This design was run with modified .lib files in place of the original ASAP7 PDK's. Gate delays, capacitances and power were changed (see the excerpt below), so these are not the results of the original ASAP7. The PDK's .lef, .gds and wire RC files are unchanged.

`config.mk`:
```
export PLATFORM = asap7
export DESIGN_NAME = gnrc_stream_id_packer
export DESIGN_NICKNAME = d
export VERILOG_FILES = /design/src/rtl/gnrc_stream_pkg.sv /design/src/rtl/gnrc_slice.sv /design/src/rtl/gnrc_stream_id_packer.sv
export SDC_FILE = /design/constraint.sdc
export NUM_CORES = 1
export LEC_CHECK = 0
export BUFFER_PORTS_ARGS = -buffer_cell BUFx2_ASAP7_75t_R
export CAP_MARGIN = 10
export CORE_UTILIZATION = 48
export CORNER = TC
export CTS_CLUSTER_SIZE = 30
export DETAILED_ROUTE_END_ITERATION = 12
export PLACE_DENSITY = 0.66
export SLEW_MARGIN = 20
export SYNTH_ARGS = -nofsm -noshare
export SYNTH_HDL_FRONTEND = slang
export SYNTH_SLANG_ARGS = --single-unit
export TC_NLDM_LIB_FILES = /design/modified/asap7sc7p5t_AO_RVT_TT_nldm_211120.lib /design/modified/asap7sc7p5t_INVBUF_RVT_TT_nldm_220122.lib /design/modified/asap7sc7p5t_OA_RVT_TT_nldm_211120.lib /design/modified/asap7sc7p5t_SIMPLE_RVT_TT_nldm_211120.lib /design/modified/asap7sc7p5t_SEQ_RVT_TT_nldm_220123.lib
```
`constraint.sdc`:
```
# times in ps, capacitances in fF
create_clock -name clk_i -period 310 [get_ports clk_i]
set_input_delay 31 -clock clk_i [delete_from_list [all_inputs] [get_ports clk_i]]
set_output_delay 31 -clock clk_i [all_outputs]
set_load 5 [all_outputs]
```
`src/rtl/gnrc_stream_pkg.sv`:
```
// Shared types and helpers for the generic stream id packer.
package gnrc_stream_pkg;

  // Packer FSM: emit a header beat, then pass the payload through.
  typedef enum logic {
    HDR = 1'b0,
    PLD = 1'b1
  } state_t;

  // Widest id or sequence field the header helper accepts.
  localparam int unsigned HDR_FIELD_W = 32;

  // Place seq directly above id; bits above seq are zero.
  function automatic logic [2*HDR_FIELD_W-1:0] hdr_pack(
    input logic [HDR_FIELD_W-1:0] id,
    input logic [HDR_FIELD_W-1:0] seq,
    input int unsigned            id_w
  );
    logic [2*HDR_FIELD_W-1:0] word;
    word = {{HDR_FIELD_W{1'b0}}, seq} << id_w;
    word = word | {{HDR_FIELD_W{1'b0}}, id};
    return word;
  endfunction

endpackage

```
`src/rtl/gnrc_slice.sv`:
```
// Forward and backward registered pipeline slice with a skid entry.
// ready_o only depends on state, valid_o/data_o come straight from flops,
// and a full beat per cycle still flows when the sink is always ready.
module gnrc_slice #(
  parameter type DTYPE = logic
) (
  input  logic clk_i,
  input  logic rst_ni,
  input  logic flush_i,
  input  DTYPE data_i,
  input  logic valid_i,
  output logic ready_o,
  output DTYPE data_o,
  output logic valid_o,
  input  logic ready_i
);

  DTYPE main_q;
  DTYPE skid_q;
  logic main_valid_q;
  logic skid_valid_q;

  assign ready_o = !skid_valid_q;
  assign data_o  = main_q;
  assign valid_o = main_valid_q;

  // Refill the output register from the skid entry first, otherwise from the
  // input; park an incoming beat in the skid entry while the output stalls.
  always_ff @(posedge clk_i or negedge rst_ni) begin
    if (!rst_ni) begin
      main_q       <= '0;
      skid_q       <= '0;
      main_valid_q <= 1'b0;
      skid_valid_q <= 1'b0;
    end else if (flush_i) begin
      main_q       <= '0;
      skid_q       <= '0;
      main_valid_q <= 1'b0;
      skid_valid_q <= 1'b0;
    end else if (!main_valid_q || ready_i) begin
      if (skid_valid_q) begin
        main_q       <= skid_q;
        main_valid_q <= 1'b1;
        skid_valid_q <= 1'b0;
      end else begin
        main_valid_q <= valid_i;
        if (valid_i) begin
          main_q <= data_i;
        end
      end
    end else if (valid_i && !skid_valid_q) begin
      skid_q       <= data_i;
      skid_valid_q <= 1'b1;
    end
  end

endmodule

```
`src/rtl/gnrc_stream_id_packer.sv`:
```
// Serialises id-tagged packets onto one untagged link: every packet is
// preceded by a header beat holding {seq, id}, with a per-id sequence count
// so the receiver can recover the source and spot dropped packets.
module gnrc_stream_id_packer
  import gnrc_stream_pkg::*;
#(
  parameter int unsigned DATA_W = 32,
  parameter int unsigned N_ID   = 4,
  parameter int unsigned SEQ_W  = 8,
  parameter bit          OBUF   = 1'b1,
  localparam int unsigned ID_W  = (N_ID > 1) ? $clog2(N_ID) : 1,
  parameter type         ID_T   = logic [ID_W-1:0]
) (
  input  logic              clk_i,
  input  logic              rst_ni,
  input  logic              flush_i,
  input  logic [DATA_W-1:0] data_i,
  input  logic              valid_i,
  input  logic              last_i,
  input  ID_T               id_i,
  output logic              ready_o,
  output logic [DATA_W-1:0] data_o,
  output logic              valid_o,
  output logic              last_o,
  output logic              hdr_o,
  input  logic              ready_i
);

  // One slot per encodable id, so out-of-range ids on a non-power-of-two
  // N_ID still land in a real register instead of falling off the array.
  localparam int unsigned N_SLOT = 2 ** ID_W;

  typedef struct packed {
    logic [DATA_W-1:0] data;
    logic              last;
    logic              hdr;
  } beat_t;

  if (DATA_W < ID_W + SEQ_W) begin : g_bad_data_w
    $error("gnrc_stream_id_packer: DATA_W must be >= ID_W + SEQ_W");
  end
  if (SEQ_W > HDR_FIELD_W || SEQ_W < 1) begin : g_bad_seq_w
    $error("gnrc_stream_id_packer: SEQ_W out of supported range");
  end

  state_t                   state_q;
  state_t                   state_d;
  ID_T                      cur_id_q;
  logic [SEQ_W-1:0]         seq_q [N_SLOT];
  logic [SEQ_W-1:0]         hdr_seq;
  logic [DATA_W+2*HDR_FIELD_W-1:0] hdr_wide;

  beat_t pre_beat;
  logic  pre_valid;
  logic  pre_ready;
  logic  hdr_accept;
  logic  last_accept;

  assign hdr_seq  = seq_q[id_i];
  assign hdr_wide = {{DATA_W{1'b0}},
                     hdr_pack(HDR_FIELD_W'(id_i), HDR_FIELD_W'(hdr_seq), ID_W)};

  // Next state and the pre-slice beat; flush blocks every handshake.
  always_comb begin
    state_d     = state_q;
    pre_beat    = '0;
    pre_valid   = 1'b0;
    ready_o     = 1'b0;
    hdr_accept  = 1'b0;
    last_accept = 1'b0;
    unique case (state_q)
      HDR: begin
        pre_valid = valid_i && !flush_i;
        if (valid_i) begin
          pre_beat.data = hdr_wide[DATA_W-1:0];
          pre_beat.hdr  = 1'b1;
        end
        hdr_accept = pre_valid && pre_ready;
        if (hdr_accept) begin
          state_d = PLD;
        end
      end
      PLD: begin
        pre_valid     = valid_i && !flush_i;
        pre_beat.data = data_i;
        pre_beat.last = last_i;
        ready_o       = pre_ready && !flush_i;
        last_accept   = pre_valid && pre_ready && last_i;
        if (last_accept) begin
          state_d = HDR;
        end
      end
      default: state_d = HDR;
    endcase
  end

  // FSM, current packet id and the per-id sequence table; seq only moves
  // when a packet completes, never when its header goes out.
  always_ff @(posedge clk_i or negedge rst_ni) begin
    if (!rst_ni) begin
      state_q  <= HDR;
      cur_id_q <= '0;
      for (int i = 0; i < int'(N_SLOT); i++) begin
        seq_q[i] <= '0;
      end
    end else if (flush_i) begin
      state_q  <= HDR;
      cur_id_q <= '0;
      for (int i = 0; i < int'(N_SLOT); i++) begin
        seq_q[i] <= '0;
      end
    end else begin
      state_q <= state_d;
      if (hdr_accept) begin
        cur_id_q <= id_i;
      end
      if (last_accept) begin
        seq_q[cur_id_q] <= seq_q[cur_id_q] + 1'b1;
      end
    end
  end

  if (OBUF) begin : g_obuf
    beat_t out_beat;

    gnrc_slice #(
      .DTYPE (beat_t)
    ) i_slice (
      .clk_i   (clk_i),
      .rst_ni  (rst_ni),
      .flush_i (flush_i),
      .data_i  (pre_beat),
      .valid_i (pre_valid),
      .ready_o (pre_ready),
      .data_o  (out_beat),
      .valid_o (valid_o),
      .ready_i (ready_i)
    );

    assign data_o = out_beat.data;
    assign last_o = out_beat.last;
    assign hdr_o  = out_beat.hdr;
  end else begin : g_direct
    assign pre_ready = ready_i;
    assign valid_o   = pre_valid;
    assign data_o    = pre_beat.data;
    assign last_o    = pre_beat.last;
    assign hdr_o     = pre_beat.hdr;
  end

endmodule

```
`asap7_excerpts/config.mk`:
```
# Excerpt of asap7/config.mk
# The design's config.mk overrides what is set with ?=.
export DONT_USE_CELLS          = *x1p*_ASAP7* *xp*_ASAP7*
export DONT_USE_CELLS          += SDF* ICG*
export PLACE_DENSITY ?= 0.60
export MIN_ROUTING_LAYER       ?= M2
export MIN_CLK_ROUTING_LAYER   ?= M4
export MAX_ROUTING_LAYER       ?= M7
```
`asap7_excerpts/tech.lef`:
```
# Excerpt of asap7/lef/asap7_tech_1x_201209.lef
LAYER M1
  TYPE ROUTING ;
  DIRECTION VERTICAL ;
  PITCH 0.036 ;
  WIDTH 0.018 ;
END M1
LAYER M2
  TYPE ROUTING ;
  DIRECTION HORIZONTAL ;
  WIDTH 0.018 ;
  PITCH 0.045 0.036 ;
END M2
LAYER M3
  TYPE ROUTING ;
  DIRECTION VERTICAL ;
  PITCH 0.036 ;
  WIDTH 0.018 ;
END M3
LAYER M4
  TYPE ROUTING ;
  DIRECTION HORIZONTAL ;
  PITCH 0.048 ;
  WIDTH 0.024 ;
END M4
LAYER M5
  TYPE ROUTING ;
  DIRECTION VERTICAL ;
  PITCH 0.048 ;
  WIDTH 0.024 ;
END M5
LAYER M6
  TYPE ROUTING ;
  DIRECTION HORIZONTAL ;
  PITCH 0.064 ;
  WIDTH 0.032 ;
END M6
LAYER M7
  TYPE ROUTING ;
  DIRECTION VERTICAL ;
  PITCH 0.064 ;
  WIDTH 0.032 ;
  TYPE ROUTING ;
  DIRECTION VERTICAL ;
END M7
# Excerpt of asap7/lef/asap7sc7p5t_28_R_1x_220121a.lef
SITE asap7sc7p5t
  CLASS CORE ;
  SIZE 0.054 BY 0.270 ;
END asap7sc7p5t
```
`asap7_excerpts/setRC.tcl`:
```
# Excerpt of asap7/setRC.tcl
# kohm/um and fF/um, for estimates until the routed wires are extracted.
set_layer_rc -layer M2 -resistance 4.62311E-02 -capacitance 1.84542E-01
set_layer_rc -layer M3 -resistance 3.63251E-02 -capacitance 1.53955E-01
set_layer_rc -layer M4 -resistance 2.03083E-02 -capacitance 1.89434E-01
set_layer_rc -layer M5 -resistance 1.93005E-02 -capacitance 1.71593E-01
set_layer_rc -layer M6 -resistance 1.18619E-02 -capacitance 1.76146E-01
set_layer_rc -layer M7 -resistance 1.25311E-02 -capacitance 1.47030E-01
set_wire_rc -signal -resistance 3.23151E-02 -capacitance 1.73323E-01
set_wire_rc -clock -resistance 5.13971E-02 -capacitance 1.44549E-01
```
`asap7_excerpts/modified/cells.lib`:
```
/* Modified .lib (not the original ASAP7 values) */
/* An excerpt, not the whole library; the values are the modified ones that the flow read. Cells:
   for some kinds of gate, the type with the most instances after synthesis of the first run. Some
   cells of the worst setup path after synthesis of the first run are included. Some of that path's
   arcs have their delay table, with only the index points near the path's slews and loads. Where
   several tables fit an arc's edges, the slowest sets its delay; tables that set no delay on this
   path are left out. Further tables are examples, with their first few index points only. All files
   have the units and conditions of the first. Everything else is left out. */
/* /design/modified/asap7sc7p5t_AO_RVT_TT_nldm_211120.lib (modified) */
library (asap7sc7p5t_AO_RVT_TT_nldm_211120) {
  delay_model : table_lookup;
  capacitive_load_unit (1,ff);
  leakage_power_unit : "1pW";
  time_unit : "1ps";
  voltage_unit : "1V";
  nom_voltage : 0.7;
  lu_table_template (delay_template_7x7_x1) {
    variable_1 : input_net_transition;
    variable_2 : total_output_net_capacitance;
  }
  cell (AO21x1_ASAP7_75t_R) {
    area : 0.08748;
    leakage_power () {
      value : 195.346;
    }
    pin (Y) {
      direction : output;
      function : "(A1 * A2) + (B)";
    }
    pin (A1) {
      direction : input;
      capacitance : 0.411459;
    }
    pin (A2) {
      direction : input;
      capacitance : 0.421815;
    }
    pin (B) {
      direction : input;
      capacitance : 0.422345;
    }
  }
  cell (AOI211x1_ASAP7_75t_R) {
    area : 0.17496;
    pin (Y) {
      direction : output;
      function : "(!A1 * !B * !C) + (!A2 * !B * !C)";
      timing () {
        related_pin : "B";
        timing_sense : negative_unate;
        timing_type : combinational;
        when : "(!A1 * A2 * !C)";
        cell_rise (delay_template_7x7_x1) {
          index_1 ("5, 10");
          index_2 ("0.72, 1.44, 2.88");
          values ( \
            "15.0294, 19.9494, 29.6749", \
            "16.478, 21.43, 31.1998" \
          );
        }
      }
    }
    pin (A1) {
      direction : input;
      capacitance : 0.6078;
    }
    pin (A2) {
      direction : input;
      capacitance : 0.669743;
    }
    pin (B) {
      direction : input;
      capacitance : 0.651697;
    }
    pin (C) {
      direction : input;
      capacitance : 0.713501;
    }
  }
}
/* /design/modified/asap7sc7p5t_INVBUF_RVT_TT_nldm_220122.lib (modified) */
library (asap7sc7p5t_INVBUF_RVT_TT_nldm_211120) {
  lu_table_template (delay_template_7x7_x1) {
    variable_1 : input_net_transition;
    variable_2 : total_output_net_capacitance;
  }
  power_lut_template (power_template_7x7_x1) {
    variable_1 : input_transition_time;
    variable_2 : total_output_net_capacitance;
  }
  cell (BUFx12f_ASAP7_75t_R) {
    area : 0.26244;
    pin (Y) {
      direction : output;
      function : "A";
      timing () {
        related_pin : "A";
        timing_sense : positive_unate;
        timing_type : combinational;
        cell_fall (delay_template_7x7_x1) {
          index_1 ("5, 10, 20, 40");
          index_2 ("5.76, 11.52");
          values ( \
            "14.3027, 16.38", \
            "15.9468, 18.0297", \
            "19.0278, 21.103", \
            "24.2781, 26.4219" \
          );
        }
      }
    }
    pin (A) {
      direction : input;
      capacitance : 1.7103;
    }
  }
  cell (BUFx2_ASAP7_75t_R) {
    area : 0.0729;
    leakage_power () {
      value : 200.546;
    }
    pin (Y) {
      direction : output;
      function : "A";
      internal_power () {
        related_pin : "A";
        rise_power (power_template_7x7_x1) {
          index_1 ("5, 10, 20");
          index_2 ("1.44, 2.88, 5.76");
          values ( \
            "0.166841, 0.17482, 0.182025", \
            "0.163342, 0.170658, 0.178817", \
            "0.156059, 0.160729, 0.165968" \
          );
        }
      }
    }
    pin (A) {
      direction : input;
      capacitance : 0.390024;
    }
  }
  cell (BUFx6f_ASAP7_75t_R) {
    area : 0.1458;
    pin (Y) {
      direction : output;
      function : "A";
      timing () {
        related_pin : "A";
        timing_sense : positive_unate;
        timing_type : combinational;
        cell_rise (delay_template_7x7_x1) {
          index_1 ("5, 10, 20");
          index_2 ("2.88, 5.76");
          values ( \
            "12.9262, 15.0572", \
            "14.4495, 16.576", \
            "17.3584, 19.4763" \
          );
        }
      }
    }
    pin (A) {
      direction : input;
      capacitance : 0.878095;
    }
  }
  cell (INVx1_ASAP7_75t_R) {
    area : 0.04374;
    leakage_power () {
      value : 50.1356;
    }
    pin (Y) {
      direction : output;
      function : "!A";
      timing () {
        related_pin : "A";
        timing_sense : negative_unate;
        timing_type : combinational;
        cell_rise (delay_template_7x7_x1) {
          index_1 ("5, 10, 20");
          index_2 ("0.72, 1.44");
          values ( \
            "8.42672, 12.0063", \
            "10.6132, 14.1714", \
            "14.1437, 18.6277" \
          );
        }
      }
    }
    pin (A) {
      direction : input;
      capacitance : 0.495942;
    }
  }
}
/* /design/modified/asap7sc7p5t_OA_RVT_TT_nldm_211120.lib (modified) */
library (asap7sc7p5t_OA_RVT_TT_nldm_211120) {
  lu_table_template (delay_template_7x7_x1) {
    variable_1 : input_net_transition;
    variable_2 : total_output_net_capacitance;
  }
  cell (OA21x2_ASAP7_75t_R) {
    area : 0.10206;
    leakage_power () {
      value : 270.289;
    }
    pin (Y) {
      direction : output;
      function : "(A1 * B) + (A2 * B)";
      timing () {
        related_pin : "A1";
        timing_sense : positive_unate;
        timing_type : combinational;
        cell_rise (delay_template_7x7_x1) {
          index_1 ("20, 40");
          index_2 ("1.44, 2.88");
          values ( \
            "34.9013, 39.7876", \
            "42.4179, 47.41" \
          );
        }
      }
    }
    pin (A1) {
      direction : input;
      capacitance : 0.377185;
    }
    pin (A2) {
      direction : input;
      capacitance : 0.397726;
    }
    pin (B) {
      direction : input;
      capacitance : 0.389405;
    }
  }
}
/* /design/modified/asap7sc7p5t_SIMPLE_RVT_TT_nldm_211120.lib (modified) */
library (asap7sc7p5t_SIMPLE_RVT_TT_nldm_211120) {
  lu_table_template (delay_template_7x7_x1) {
    variable_1 : input_net_transition;
    variable_2 : total_output_net_capacitance;
  }
  power_lut_template (power_template_7x7_x1) {
    variable_1 : input_transition_time;
    variable_2 : total_output_net_capacitance;
  }
  cell (AND2x2_ASAP7_75t_R) {
    area : 0.08748;
    leakage_power () {
      value : 154.28;
    }
    pin (Y) {
      direction : output;
      function : "(A * B)";
    }
    pin (A) {
      direction : input;
      capacitance : 0.45916;
    }
    pin (B) {
      direction : input;
      capacitance : 0.500006;
    }
  }
  cell (AND2x4_ASAP7_75t_R) {
    area : 0.1458;
    pin (Y) {
      direction : output;
      function : "(A * B)";
      timing () {
        related_pin : "B";
        timing_sense : positive_unate;
        timing_type : combinational;
        cell_fall (delay_template_7x7_x1) {
          index_1 ("5, 10");
          index_2 ("2.88, 5.76");
          values ( \
            "23.6279, 27.5392", \
            "25.7395, 29.6939" \
          );
        }
      }
    }
    pin (A) {
      direction : input;
      capacitance : 0.971679;
    }
    pin (B) {
      direction : input;
      capacitance : 0.937096;
    }
  }
  cell (NAND2x1_ASAP7_75t_R) {
    area : 0.08748;
    leakage_power () {
      value : 85.7614;
    }
    pin (Y) {
      direction : output;
      function : "(!A) + (!B)";
      timing () {
        related_pin : "A";
        timing_sense : negative_unate;
        timing_type : combinational;
        cell_rise (delay_template_7x7_x1) {
          index_1 ("5, 10");
          index_2 ("0.72, 1.44");
          values ( \
            "9.96202, 12.8076", \
            "11.6088, 14.5478" \
          );
        }
      }
    }
    pin (A) {
      direction : input;
      capacitance : 0.712932;
    }
    pin (B) {
      direction : input;
      capacitance : 0.713038;
    }
  }
  cell (NOR2x1_ASAP7_75t_R) {
    area : 0.08748;
    leakage_power () {
      value : 87.8072;
    }
    pin (Y) {
      direction : output;
      function : "(!A * !B)";
      timing () {
        related_pin : "A";
        timing_sense : negative_unate;
        timing_type : combinational;
        cell_rise (delay_template_7x7_x1) {
          index_1 ("5, 10");
          index_2 ("0.72, 1.44, 2.88");
          values ( \
            "12.4398, 16.2004, 23.6087", \
            "14.4552, 18.2454, 25.6922" \
          );
        }
      }
    }
    pin (A) {
      direction : input;
      capacitance : 0.680925;
    }
    pin (B) {
      direction : input;
      capacitance : 0.691682;
    }
  }
  cell (OR3x1_ASAP7_75t_R) {
    area : 0.08748;
    leakage_power () {
      value : 104.714;
    }
    pin (Y) {
      direction : output;
      function : "(A) + (B) + (C)";
      timing () {
        related_pin : "A";
        timing_sense : positive_unate;
        timing_type : combinational;
        cell_rise (delay_template_7x7_x1) {
          index_1 ("5, 10, 20");
          index_2 ("0.72, 1.44, 2.88");
          values ( \
            "10.9099, 13.4193, 18.1882", \
            "12.2839, 14.7886, 19.565", \
            "14.6414, 17.1522, 21.9339" \
          );
        }
      }
      internal_power () {
        related_pin : "C";
        rise_power (power_template_7x7_x1) {
          index_1 ("5, 10");
          index_2 ("0.72, 1.44, 2.88");
          values ( \
            "0.0521631, 0.0543456, 0.0562286", \
            "0.0502399, 0.0523818, 0.0546064" \
          );
        }
      }
    }
    pin (A) {
      direction : input;
      capacitance : 0.567849;
    }
    pin (B) {
      direction : input;
      capacitance : 0.53094;
    }
    pin (C) {
      direction : input;
      capacitance : 0.531214;
    }
  }
  cell (TIEHIx1_ASAP7_75t_R) {
    area : 0.04374;
    leakage_power () {
      value : 0.938211;
    }
    pin (H) {
      direction : output;
      function : "1";
    }
  }
  cell (XNOR2x1_ASAP7_75t_R) {
    area : 0.17496;
    pin (Y) {
      direction : output;
      function : "(A * B) + (!A * !B)";
      timing () {
        related_pin : "B";
        timing_sense : positive_unate;
        timing_type : combinational;
        when : "A";
        cell_rise (delay_template_7x7_x1) {
          index_1 ("5, 10, 20");
          index_2 ("1.44, 2.88, 5.76");
          values ( \
            "27.6647, 32.2018, 40.2637", \
            "29.1398, 33.7206, 41.7756", \
            "32.0662, 36.6606, 44.7148" \
          );
        }
      }
    }
    pin (A) {
      direction : input;
      capacitance : 1.32202;
    }
    pin (B) {
      direction : input;
      capacitance : 1.31922;
    }
  }
  cell (XNOR2x2_ASAP7_75t_R) {
    area : 0.16038;
    leakage_power () {
      value : 234.172;
    }
    pin (Y) {
      direction : output;
      function : "(A * B) + (!A * !B)";
    }
    pin (A) {
      direction : input;
      capacitance : 0.84621;
    }
    pin (B) {
      direction : input;
      capacitance : 0.818103;
    }
  }
}
/* /design/modified/asap7sc7p5t_SEQ_RVT_TT_nldm_220123.lib (modified) */
library (asap7sc7p5t_SEQ_RVT_TT_nldm_220123) {
  lu_table_template (delay_template_7x7) {
    variable_1 : input_net_transition;
    variable_2 : total_output_net_capacitance;
  }
  power_lut_template (passive_power_template_7x1) {
    variable_1 : input_transition_time;
  }
  cell (DFFASRHQNx1_ASAP7_75t_R) {
    area : 0.37908;
    leakage_power () {
      value : 256.814;
    }
    pin (QN) {
      direction : output;
      function : "IQN";
      timing () {
        related_pin : "CLK";
        timing_sense : non_unate;
        timing_type : rising_edge;
        cell_fall (delay_template_7x7) {
          index_1 ("5, 10, 20");
          index_2 ("1.44, 2.88");
          values ( \
            "45.9251, 53.1007", \
            "47.2877, 54.4669", \
            "49.9414, 57.1219" \
          );
        }
      }
    }
    pin (CLK) {
      direction : input;
      capacitance : 0.324029;
      internal_power () {
        when : "(!D * !RESETN * !SETN * !QN)";
        rise_power (passive_power_template_7x1) {
          index_1 ("5, 10");
          values ( \
            "0.237642, 0.235056" \
          );
        }
      }
    }
    pin (D) {
      direction : input;
      capacitance : 0.393175;
    }
    pin (RESETN) {
      direction : input;
      capacitance : 0.517853;
    }
    pin (SETN) {
      direction : input;
      capacitance : 0.755615;
    }
    ff (IQN,IQNN) {
      clear : "!SETN";
      clocked_on : "CLK";
      next_state : "!D";
      preset : "!RESETN";
    }
  }
}
```
The following results are with the modified .lib, not the original.
# Word-level counts from Yosys, hierarchy flattened
# Index checks and enable logic that the tools add are counted.
# word_totals
reg_bits	105
latchBits	0
mem_bits_rw	0
mem_bits_ro	0
input_bits	40
output_inout_bits	36
wordCells	78
memories	0
# classes
addsub	1
n_mul	0
div	0
order_cmp	3
eq_ne	1
n_shift	0
muxes	38
bitwise	4
reduce_logical	17
# ops
op	n
$mux 34	7
$mux 32	2
$pmux 32 s2	1
$mux 8	5
$bmux 8 s2	2
$bwmux 32	1
$demux 8 s2	1
$mux 1	15
$mux 10	1
$or 10x2->10	1
$add 8x1->8 const B	1
$reduce_bool 2->1	4
$ge 3x3->1 const B	2
$not 2->3	2
$reduce_bool 3->1	2
$logic_and 1x1->1	5
$mux 2	2
$reduce_and 2->1	2
$logic_not 1->1	3
$lt 3x1->1 const B	1
$ne 2x2->1 const B	1
$pmux 1 s2	1
$logic_or 1x1->1	1
$not 1->1	1

# Longest topological paths before layout
# Gate-level depths: netlist of the first run.
# logic_depth
word_depth	11
depth_mapped	9
mapped_depth_nobuf	5

# Cells and area by module
# Synthesis of the first run repeated with hierarchy kept, for this count alone.
# hier_totals
hier_cells	699
area_unflattened_um2	98.255
# by_module_without_submodules
mod	n_inst	cells_each	area_each_um2	seq_area_each_um2
gnrc_slice	1	377	58.233	26.536
gnrc_stream_id_packer	1	322	40.022	13.268

# Worst setup path before layout of the first run
# Ideal clock, no wire load.
# synth_timing
path_kind	reg2reg
from	register cur_id_q[1] (netlist bit)
to	register seq_q[11] (netlist bit)
setup_ps	14.4
t_arrival_ps	265.4
required_ps	295.6
path_slack_ps	30.2
stages_incl_launch_ff	10
n_path_buf	4
period_less_slack_ps	279.8
cell_sequence	DFFASRHQNx1 BUFx12f BUFx12f AND2x4 AOI211x1 OA222x2 BUFx6f XNOR2x1 OA21x2 BUFx3
# synth_between
elab_chain_cells	8
word_cells_on_any_way	13
classes_between	add/sub: 1; order compare: 2; mux: 8; bitwise: 1; reduce/logical: 1
# synth_lines
item	line	text
start, declared	gnrc_stream_id_packer.sv:48	ID_T cur_id_q;
start signal, assigned	gnrc_stream_id_packer.sv:115	cur_id_q <= id_i;
$not 2->3 (not written as such) *	gnrc_stream_id_packer.sv:118	seq_q[cur_id_q] <= seq_q[cur_id_q] + 1'b1;
$bmux 8 s2, or another cell as far along	gnrc_stream_id_packer.sv:118	
$mux 8 (not written as such) / $logic_and 1x1->1 (equally long branches)	gnrc_stream_id_packer.sv:118	
$mux 8 (not written as such)	gnrc_stream_id_packer.sv:118	
$add 8x1->8 / $demux 8 s2 (equally long branches)	gnrc_stream_id_packer.sv:118	
$bwmux 32 *	gnrc_stream_id_packer.sv:118	
$mux 32 *	gnrc_stream_id_packer.sv:117	if (last_accept) begin
$mux 32 *	gnrc_stream_id_packer.sv:106	end else if (flush_i) begin
end signal, assigned by index	gnrc_stream_id_packer.sv:118	
end, declared	gnrc_stream_id_packer.sv:49	logic [SEQ_W-1:0] seq_q [N_SLOT];
# Mark *: on every way between the ends. The rest lies on a longest branch, timed or not. The select of a mux whose other input is x is not followed.
# A chain may end at the register's enable or synchronous reset.

# Worst setup path after layout of the first run
# Same ends and word-level chain as after synthesis.

# Cells and area after synthesis of the first run, for the excerpt's cell types
# synth_cells_by_type
cell	n	total_area_um2
DFFASRHQNx1	105	39.803
INVx1	90	3.937
OR3x1	86	7.523
BUFx2	71	5.176
NAND2x1	48	4.199
OA21x2	42	4.287
AO21x1	38	3.324
AND2x2	20	1.750
NOR2x1	14	1.225
AOI211x1	10	1.750
BUFx12f	3	0.787
AND2x4	3	0.437
XNOR2x2	2	0.321
BUFx6f	2	0.292
XNOR2x1	1	0.175
TIEHIx1	1	0.044
other types (25)	152	22.861
all cells	688	97.890

# Slew, load and delay along the worst setup path after synthesis of the first run
# Ideal clock, no wire load.
# synth_launch
path_kind	reg2reg
launch_clock_arrival_ps	0.0
# synth_path_arcs
cell	arc	edge_in_out	input_transition_ps	load_fF	cell_delay_ps
DFFASRHQNx1	CLK->QN	rise->fall	0.0	1.71	45.9
BUFx12f	A->Y	fall->fall	23.5	6.08	20.1
BUFx12f	A->Y	fall->fall	8.0	6.76	15.6
AND2x4	B->Y	fall->fall	8.1	1.26	22.7
AOI211x1	B->Y	fall->rise	9.7	0.37	14.0
OA222x2	A2->Y	rise->rise	19.2	0.88	47.4
BUFx6f	A->Y	rise->rise	17.9	4.99	18.3
XNOR2x1	B->Y	rise->rise	10.4	1.62	29.8
OA21x2	A1->Y	rise->rise	36.0	0.46	37.5
BUFx3	A->Y	rise->rise	11.8	0.39	14.0
# synth_capture
t_arrival_ps	265.4
required_ps	295.6
path_slack_ps	30.2

The following results are with the modified .lib, not the original.
==> impl_metrics.json, run 1 <==
{
  "synth-seq-cells": 105,
  "p_int_uw": 355,
  "max_cap_violations": 0,
  "io_pins": 76,
  "die_x_um": 16.3,
  "wirelength_um": 2020,
  "viasPerCell": 7.33,
  "slew_viol_final": 0,
  "critPathLaunchType": "flop",
  "insertion_delay_ps": 55,
  "vias": 6830,
  "synth.distinct_cells": 41,
  "ctsLongestPathBuffers": 2,
  "root_buffer": "BUFx4",
  "clkTransAtPathRegs_ps": 23,
  "cp-end-kind": "flop",
  "sequentialPowerShare": 0.395,
  "hold_violations": 0,
  "p_total_uw": 560,
  "m3_length_um": 1000,
  "area_growth_pct": 11.0,
  "min_period_ps": 293,
  "yosys.area.top_type_share": 0.407,
  "die_area_um2": 265,
  "synth.area.top_cells": "DFFASRHQNx1 41%, OR3x1 7.7%, BUFx2 5.3%, OAI22x1 5.1%, OA21x2 4.4%",
  "rsz0062_at_grt": "no",
  "pwr-share-comb": 0.261,
  "m2Wirelength_um": 785,
  "grt_pass1_vias": 6248,
  "initial_core_util": 0.491,
  "worstSetupPathType": "flop to flop",
  "tns_ps": 0,
  "grt_max_degree": 106,
  "layout.cells.non_filler": 932,
  "drc": 0,
  "numClockSinks": 105,
  "drt_iter0_markers": 196,
  "hpwl_um": 1420,
  "setup_viol": 0,
  "cts_tree": "done",
  "rows": 52,
  "overflow": 0,
  "crit_arrival_ps": 334,
  "synthTopCellsByCount": "105 x DFFASRHQNx1, 90 x INVx1, 86 x OR3x1, 71 x BUFx2, 48 x NAND2x1",
  "required_ps": 351,
  "ys_seq_area_frac": 0.407,
  "wire_per_inst_um": 2.17,
  "fin_skew_ps": 3.09,
  "gp_congestion": 0.569,
  "syn_inst": 688,
  "die_y_um": 16.3,
  "num_antenna_cells": 0,
  "status": "finished clean",
  "tightest_slew_ps": 158,
  "dp_cells": 913,
  "p_per_area_mw_per_mm2": 5160,
  "synth_top_area_cell": "DFFASRHQNx1",
  "wl_m4_um": 177,
  "cts_buffers": 9,
  "ys.flop_type": "DFFASRHQNx1",
  "cp_max_fo": 8,
  "slew_headroom": 0.508,
  "fin_crit_sh": 0.946,
  "grt_pass1_wl_um": 3160,
  "hp-class": "primary input to flop",
  "synth_area_per_cell_um2": 0.142,
  "clkPwrFrac": 0.344,
  "ir_drop_mv": 2.06,
  "ant_nets": 0,
  "nets": 864,
  "core_um2": 199,
  "ys_warn_count": 1,
  "synth.most_common_cell": "DFFASRHQNx1",
  "timing.fmax_mhz": 3410,
  "leakage_nw": 94.4,
  "async_flop_share": 1.00,
  "drive_gt1_frac": 0.295,
  "first_pass_iters": 4,
  "portBuffers": 75,
  "p_sw_uw": 205,
  "grt_usage": 0.0927,
  "htree_levels": 3,
  "synth_area_um2": 97.9,
  "switching_share": 0.366
}
timing repair:
action | CTS | global route
resized for setup | 0 | 1
hold buffers | 0 | 2
endpoints found under the hold margin | 0 | 7
setup endpoints to repair | 0 | 5
setup buffers | 0 | 1
worst max-delay path, cell delays in order (launching register included):
cell and delay [ps]:
DFFASRHQNx1 52, BUFx6f 23, AND2x2 29, AOI211x1 17
OA222x2 73, XNOR2x1 43, OA21x2 41
registers in the layout, indices dropped and copies added (netlist names):
| signal | flops |
|---|---|
| g_obuf.i_slice.data_o | 34 |
| g_obuf.i_slice.skid_q | 34 |
| seq_q | 32 |
| cur_id_q | 2 |
| g_obuf.i_slice.skid_valid_q | 1 |
| g_obuf.i_slice.valid_o | 1 |
| state_q | 1 |
layout by cell type, fill, tap and decap left out, types with 4 or more instances in the layout:
cell type	instances
DFFASRHQNx1	105
TIEHIx1	105
INVx1	90
OR3x1	86
BUFx2	78
NAND2x1	48
OA21x2	42
AO21x1	38
OAI22x1	34
AND2x2	20
BUFx3	19
AO31x2	18
NOR2x1	14
OA211x2	14
AO211x2	12
OAI21x1	12
AOI211x1	10
BUFx4	9
OR2x2	8
AND3x1	7
NOR3x1	7
AO221x1	6
AOI221x1	6
BUFx6f	6
AND4x1	4
stage by stage:
step	hold WS (ps)	setup WS (ps)	util	instance area (um^2)
2_1_floorplan	14.3	30.2	-	102
3_3_place_gp	46.9	11.5	0.534	107
3_5_place_dp	47.1	6.20	0.534	107
4_1_cts	0.0898	3.37	0.543	108
5_1_grt	2.00	10.8	0.545	109
6_report	5.70	16.8	0.545	109
path summary, 6_finish.rpt:
| kind | from | endpoint | slack, ps | cells past startpoint |
|---|---|---|---|---|
| max in group asynchronous | rst_ni | seq_q[5]$_DFFE_PN0P_ | 250 | 3 |
| setup / recovery | cur_id_q[1]$_DFFE_PN0P_ | seq_q[11]$_DFFE_PN0P_ | 17 | 6 |
| hold / removal | data_i[25] | g_obuf.i_slice.skid_q[27]$_DFFE_PN0P_ | 6 | 4 |
| hold reg to reg | g_obuf.i_slice.data_o[29]$_DFFE_PN0P_ | g_obuf.i_slice.data_o[29]$_DFFE_PN0P_ | 46 | 1 |
| min in group asynchronous | rst_ni | g_obuf.i_slice.data_o[16]$_DFFE_PN0P_ | 8 | 3 |
| setup reg to reg | cur_id_q[1]$_DFFE_PN0P_ | seq_q[11]$_DFFE_PN0P_ | 17 | 6 |
power by group through the flow:
| stage | sequential, mW | combinational (mW) | clock [mW] |
|---|---|---|---|
| CTS | 0.222 | 0.144 | 0.196 |
| detailed placement | 0.228 | 0.143 | 0 |
| finish | 0.221 | 0.146 | 0.193 |
| global route | 0.222 | 0.155 | 0.207 |
| global placement | 0.228 | 0.142 | 0 |
| floorplan | 0.226 | 0.119 | 0 |
per-layer routing:
metal,global-route usage,share of wire,vias to the layer above
M1,-,-,2502
M2,0.223,0.39,3849
M3,0.185,0.49,422
M4,0.0173,0.087,57
M5,0.0278,0.029,0
M6,0,0,0
M7,0,0,-
final cells by class:
| type | instances | area, um^2 |
|---|---|---|
| tie cells | 105 | 4.59 |
| inverters | 92 | 4.11 |
| fillers | 1052 | 90.8 |
| multi-input cells | 408 | 47.1 |
| clock inverters | 3 | 0.248 |
| repair inverters | 1 | 0.0583 |
| repair buffers | 102 | 8.15 |
| flip-flops and latches | 105 | 39.8 |
| clock buffers | 12 | 1.49 |
| well taps | 104 | 3.03 |
logic make-up after synthesis:
group | synth area share
compound gates | 0.286
flops | 0.407
simple gates | 0.190
other cells | 0.000447
xor+xnor | 0.00506
buf+inv | 0.111
(Power assumes the default switching activity.)
==> run 2: changes to the inputs <==
--- a/config.mk
+++ b/config.mk
@@ -11,6 +11,7 @@
 export CORNER = TC
 export CTS_CLUSTER_SIZE = 30
 export DETAILED_ROUTE_END_ITERATION = 12
+export MAX_ROUTING_LAYER = M5
 export PLACE_DENSITY = 0.66
 export SLEW_MARGIN = 20
 export SYNTH_ARGS = -nofsm -noshare
The following results are with the modified .lib, not the original.
==> impl_metrics.json, run 2 (synthesis results as in run 1) <==
{
  "tns_ps": 0,
  "slew_headroom": 0.683,
  "nets": 866,
  "gp_congestion": 0.625,
  "holdWs_ps": 2.35,
  "cts_tree": "done",
  "setup_viol": 0,
  "insertion_delay_ps": 55,
  "cp-end-kind": "flop",
  "drc": 0,
  "grt_pass1_wl_um": 3240,
  "drt_iter0_markers": 211,
  "cts_buffers": 9,
  "hp-class": "primary input to flop",
  "rows": 52,
  "m3_length_um": 991,
  "max_cap_violations": 0,
  "p_sw_uw": 205,
  "required_ps": 350,
  "wire_per_inst_um": 2.19,
  "switching_share": 0.355,
  "area_growth_pct": 11.3,
  "p_int_uw": 371,
  "status": "finished clean",
  "fin_skew_ps": 3.88,
  "grt_usage": 0.123,
  "final_cell_mix": "105 x DFFASRHQNx1, 105 x TIEHIx1, 90 x INVx1",
  "io_pins": 76,
  "numClockSinks": 105,
  "finalWorstSetupSlack_ps": 16.7,
  "hpwl_um": 1450,
  "pwr-share-comb": 0.256,
  "root_buffer": "BUFx4",
  "worstSetupStartpoint": "cur_id_q[1]$_DFFE_PN0P_",
  "fin_crit_sh": 0.946,
  "wirelength_um": 2050,
  "ctsLongestPathBuffers": 2,
  "num_antenna_cells": 0,
  "die_area_um2": 265,
  "post-place-ws_ps": 5.12,
  "layout.area.seq_um2": 39.8,
  "initial_core_util": 0.491,
  "rsz0062_at_grt": "no",
  "timing.fmax_mhz": 3410,
  "hp-start": "ready_i",
  "grt_max_degree": 55,
  "core_um2": 199,
  "critPathLaunchType": "flop",
  "tightest_slew_ps": 101,
  "leakage_nw": 95.1,
  "drive_gt1_frac": 0.297,
  "cp_max_fo": 8,
  "p_total_uw": 575,
  "multiInputGateArea_um2": 47.1,
  "first_pass_iters": 4,
  "ant_nets": 0,
  "die_x_um": 16.3,
  "nFillCells": 1049,
  "hold_violations": 0,
  "clkTransAtPathRegs_ps": 21,
  "m2Wirelength_um": 816,
  "viasPerCell": 7.28,
  "wl_m4_um": 176,
  "maxUsedRoutingLayer": "M5",
  "overflow": 0,
  "worstSetupPathType": "flop to flop",
  "grt_pass1_vias": 6283,
  "htree_levels": 3,
  "clkPwrFrac": 0.360,
  "vias": 6811,
  "p_per_area_mw_per_mm2": 5280,
  "portBuffers": 75,
  "die_y_um": 16.3,
  "min_period_ps": 293,
  "sequentialPowerShare": 0.384,
  "crit_arrival_ps": 333,
  "slew_viol_final": 0,
  "ir_drop_mv": 1.87,
  "r2r_start": "cur_id_q[1]$_DFFE_PN0P_"
}
[run 2: cell types whose count changed in the layout (fill, tap and decap cells not counted), sizes merged]
cell,previous run,this run
BUF,114,118
INV,96,95
[run 2: power groups by stage]
| stage | clock [mW] | sequential, mW | combinational [mW] |
|---|---|---|---|
| floorplan | 0 | 0.226 | 0.119 |
| global placement | 0 | 0.228 | 0.142 |
| detailed placement | 0 | 0.228 | 0.144 |
| CTS | 0.211 | 0.222 | 0.145 |
| global route | 0.222 | 0.222 | 0.156 |
| finish | 0.207 | 0.221 | 0.147 |
[run 2: metrics by stage]
step / std cells / util / area [um^2]
5_1_grt: 935 / 0.547 / 109
3_5_place_dp: 914 / 0.535 / 107
3_3_place_gp: 914 / 0.535 / 107
2_1_floorplan: 792 / - / 102
4_1_cts: 933 / 0.545 / 109
6_report: 935 / 0.547 / 109
[run 2: final timing paths]
check                           slack [ps]                               endpoint  cells past startpoint
worst min register to register          46  g_obuf.i_slice.data_o[33]$_DFFE_PN0P_                      1
max in group asynchronous              225                   seq_q[3]$_DFFE_PN0P_                      4
worst max-delay path                    17                  seq_q[11]$_DFFE_PN0P_                      6
worst min-delay path                     2     g_obuf.i_slice.valid_o$_DFFE_PN0P_                      3
worst max register to register          17                  seq_q[11]$_DFFE_PN0P_                      6
min in group asynchronous               10  g_obuf.i_slice.skid_q[19]$_DFFE_PN0P_                      3
[run 2: what timing repair did]
item,in CTS,in global routing
hold buffers,3,0
setup buffers,0,1
hold endpoints to repair,23,0
gates resized for setup,0,1
setup endpoints to repair,0,11
[run 2: metal layers]
layer | global-route usage | vias up
M5 | 0.0266 | 0
M2 | 0.228 | 3843
M1 | - | 2508
M4 | 0.0199 | 62
M3 | 0.186 | 398
M7 | - | -
M6 | - | 0
[run 2: final cells by class]
cell class | instances | area share
multi-input combinational | 408 | 0.433
sequential | 105 | 0.365
timing repair buffer | 104 | 0.0763
tie | 105 | 0.0421
inverter | 92 | 0.0377
tap | 104 | 0.0278
clock buffer | 14 | 0.0163
clock inverter | 2 | 0.00147
timing repair inverter | 1 | 0.000535
[run 2: critical path, cell delays in order (launching register included)]
cell and delay (ps):
DFFASRHQNx1 54, BUFx6f 23, AND2x2 28, AOI211x1 17, OA222x2 73, XNOR2x1 42, OA21x2 40
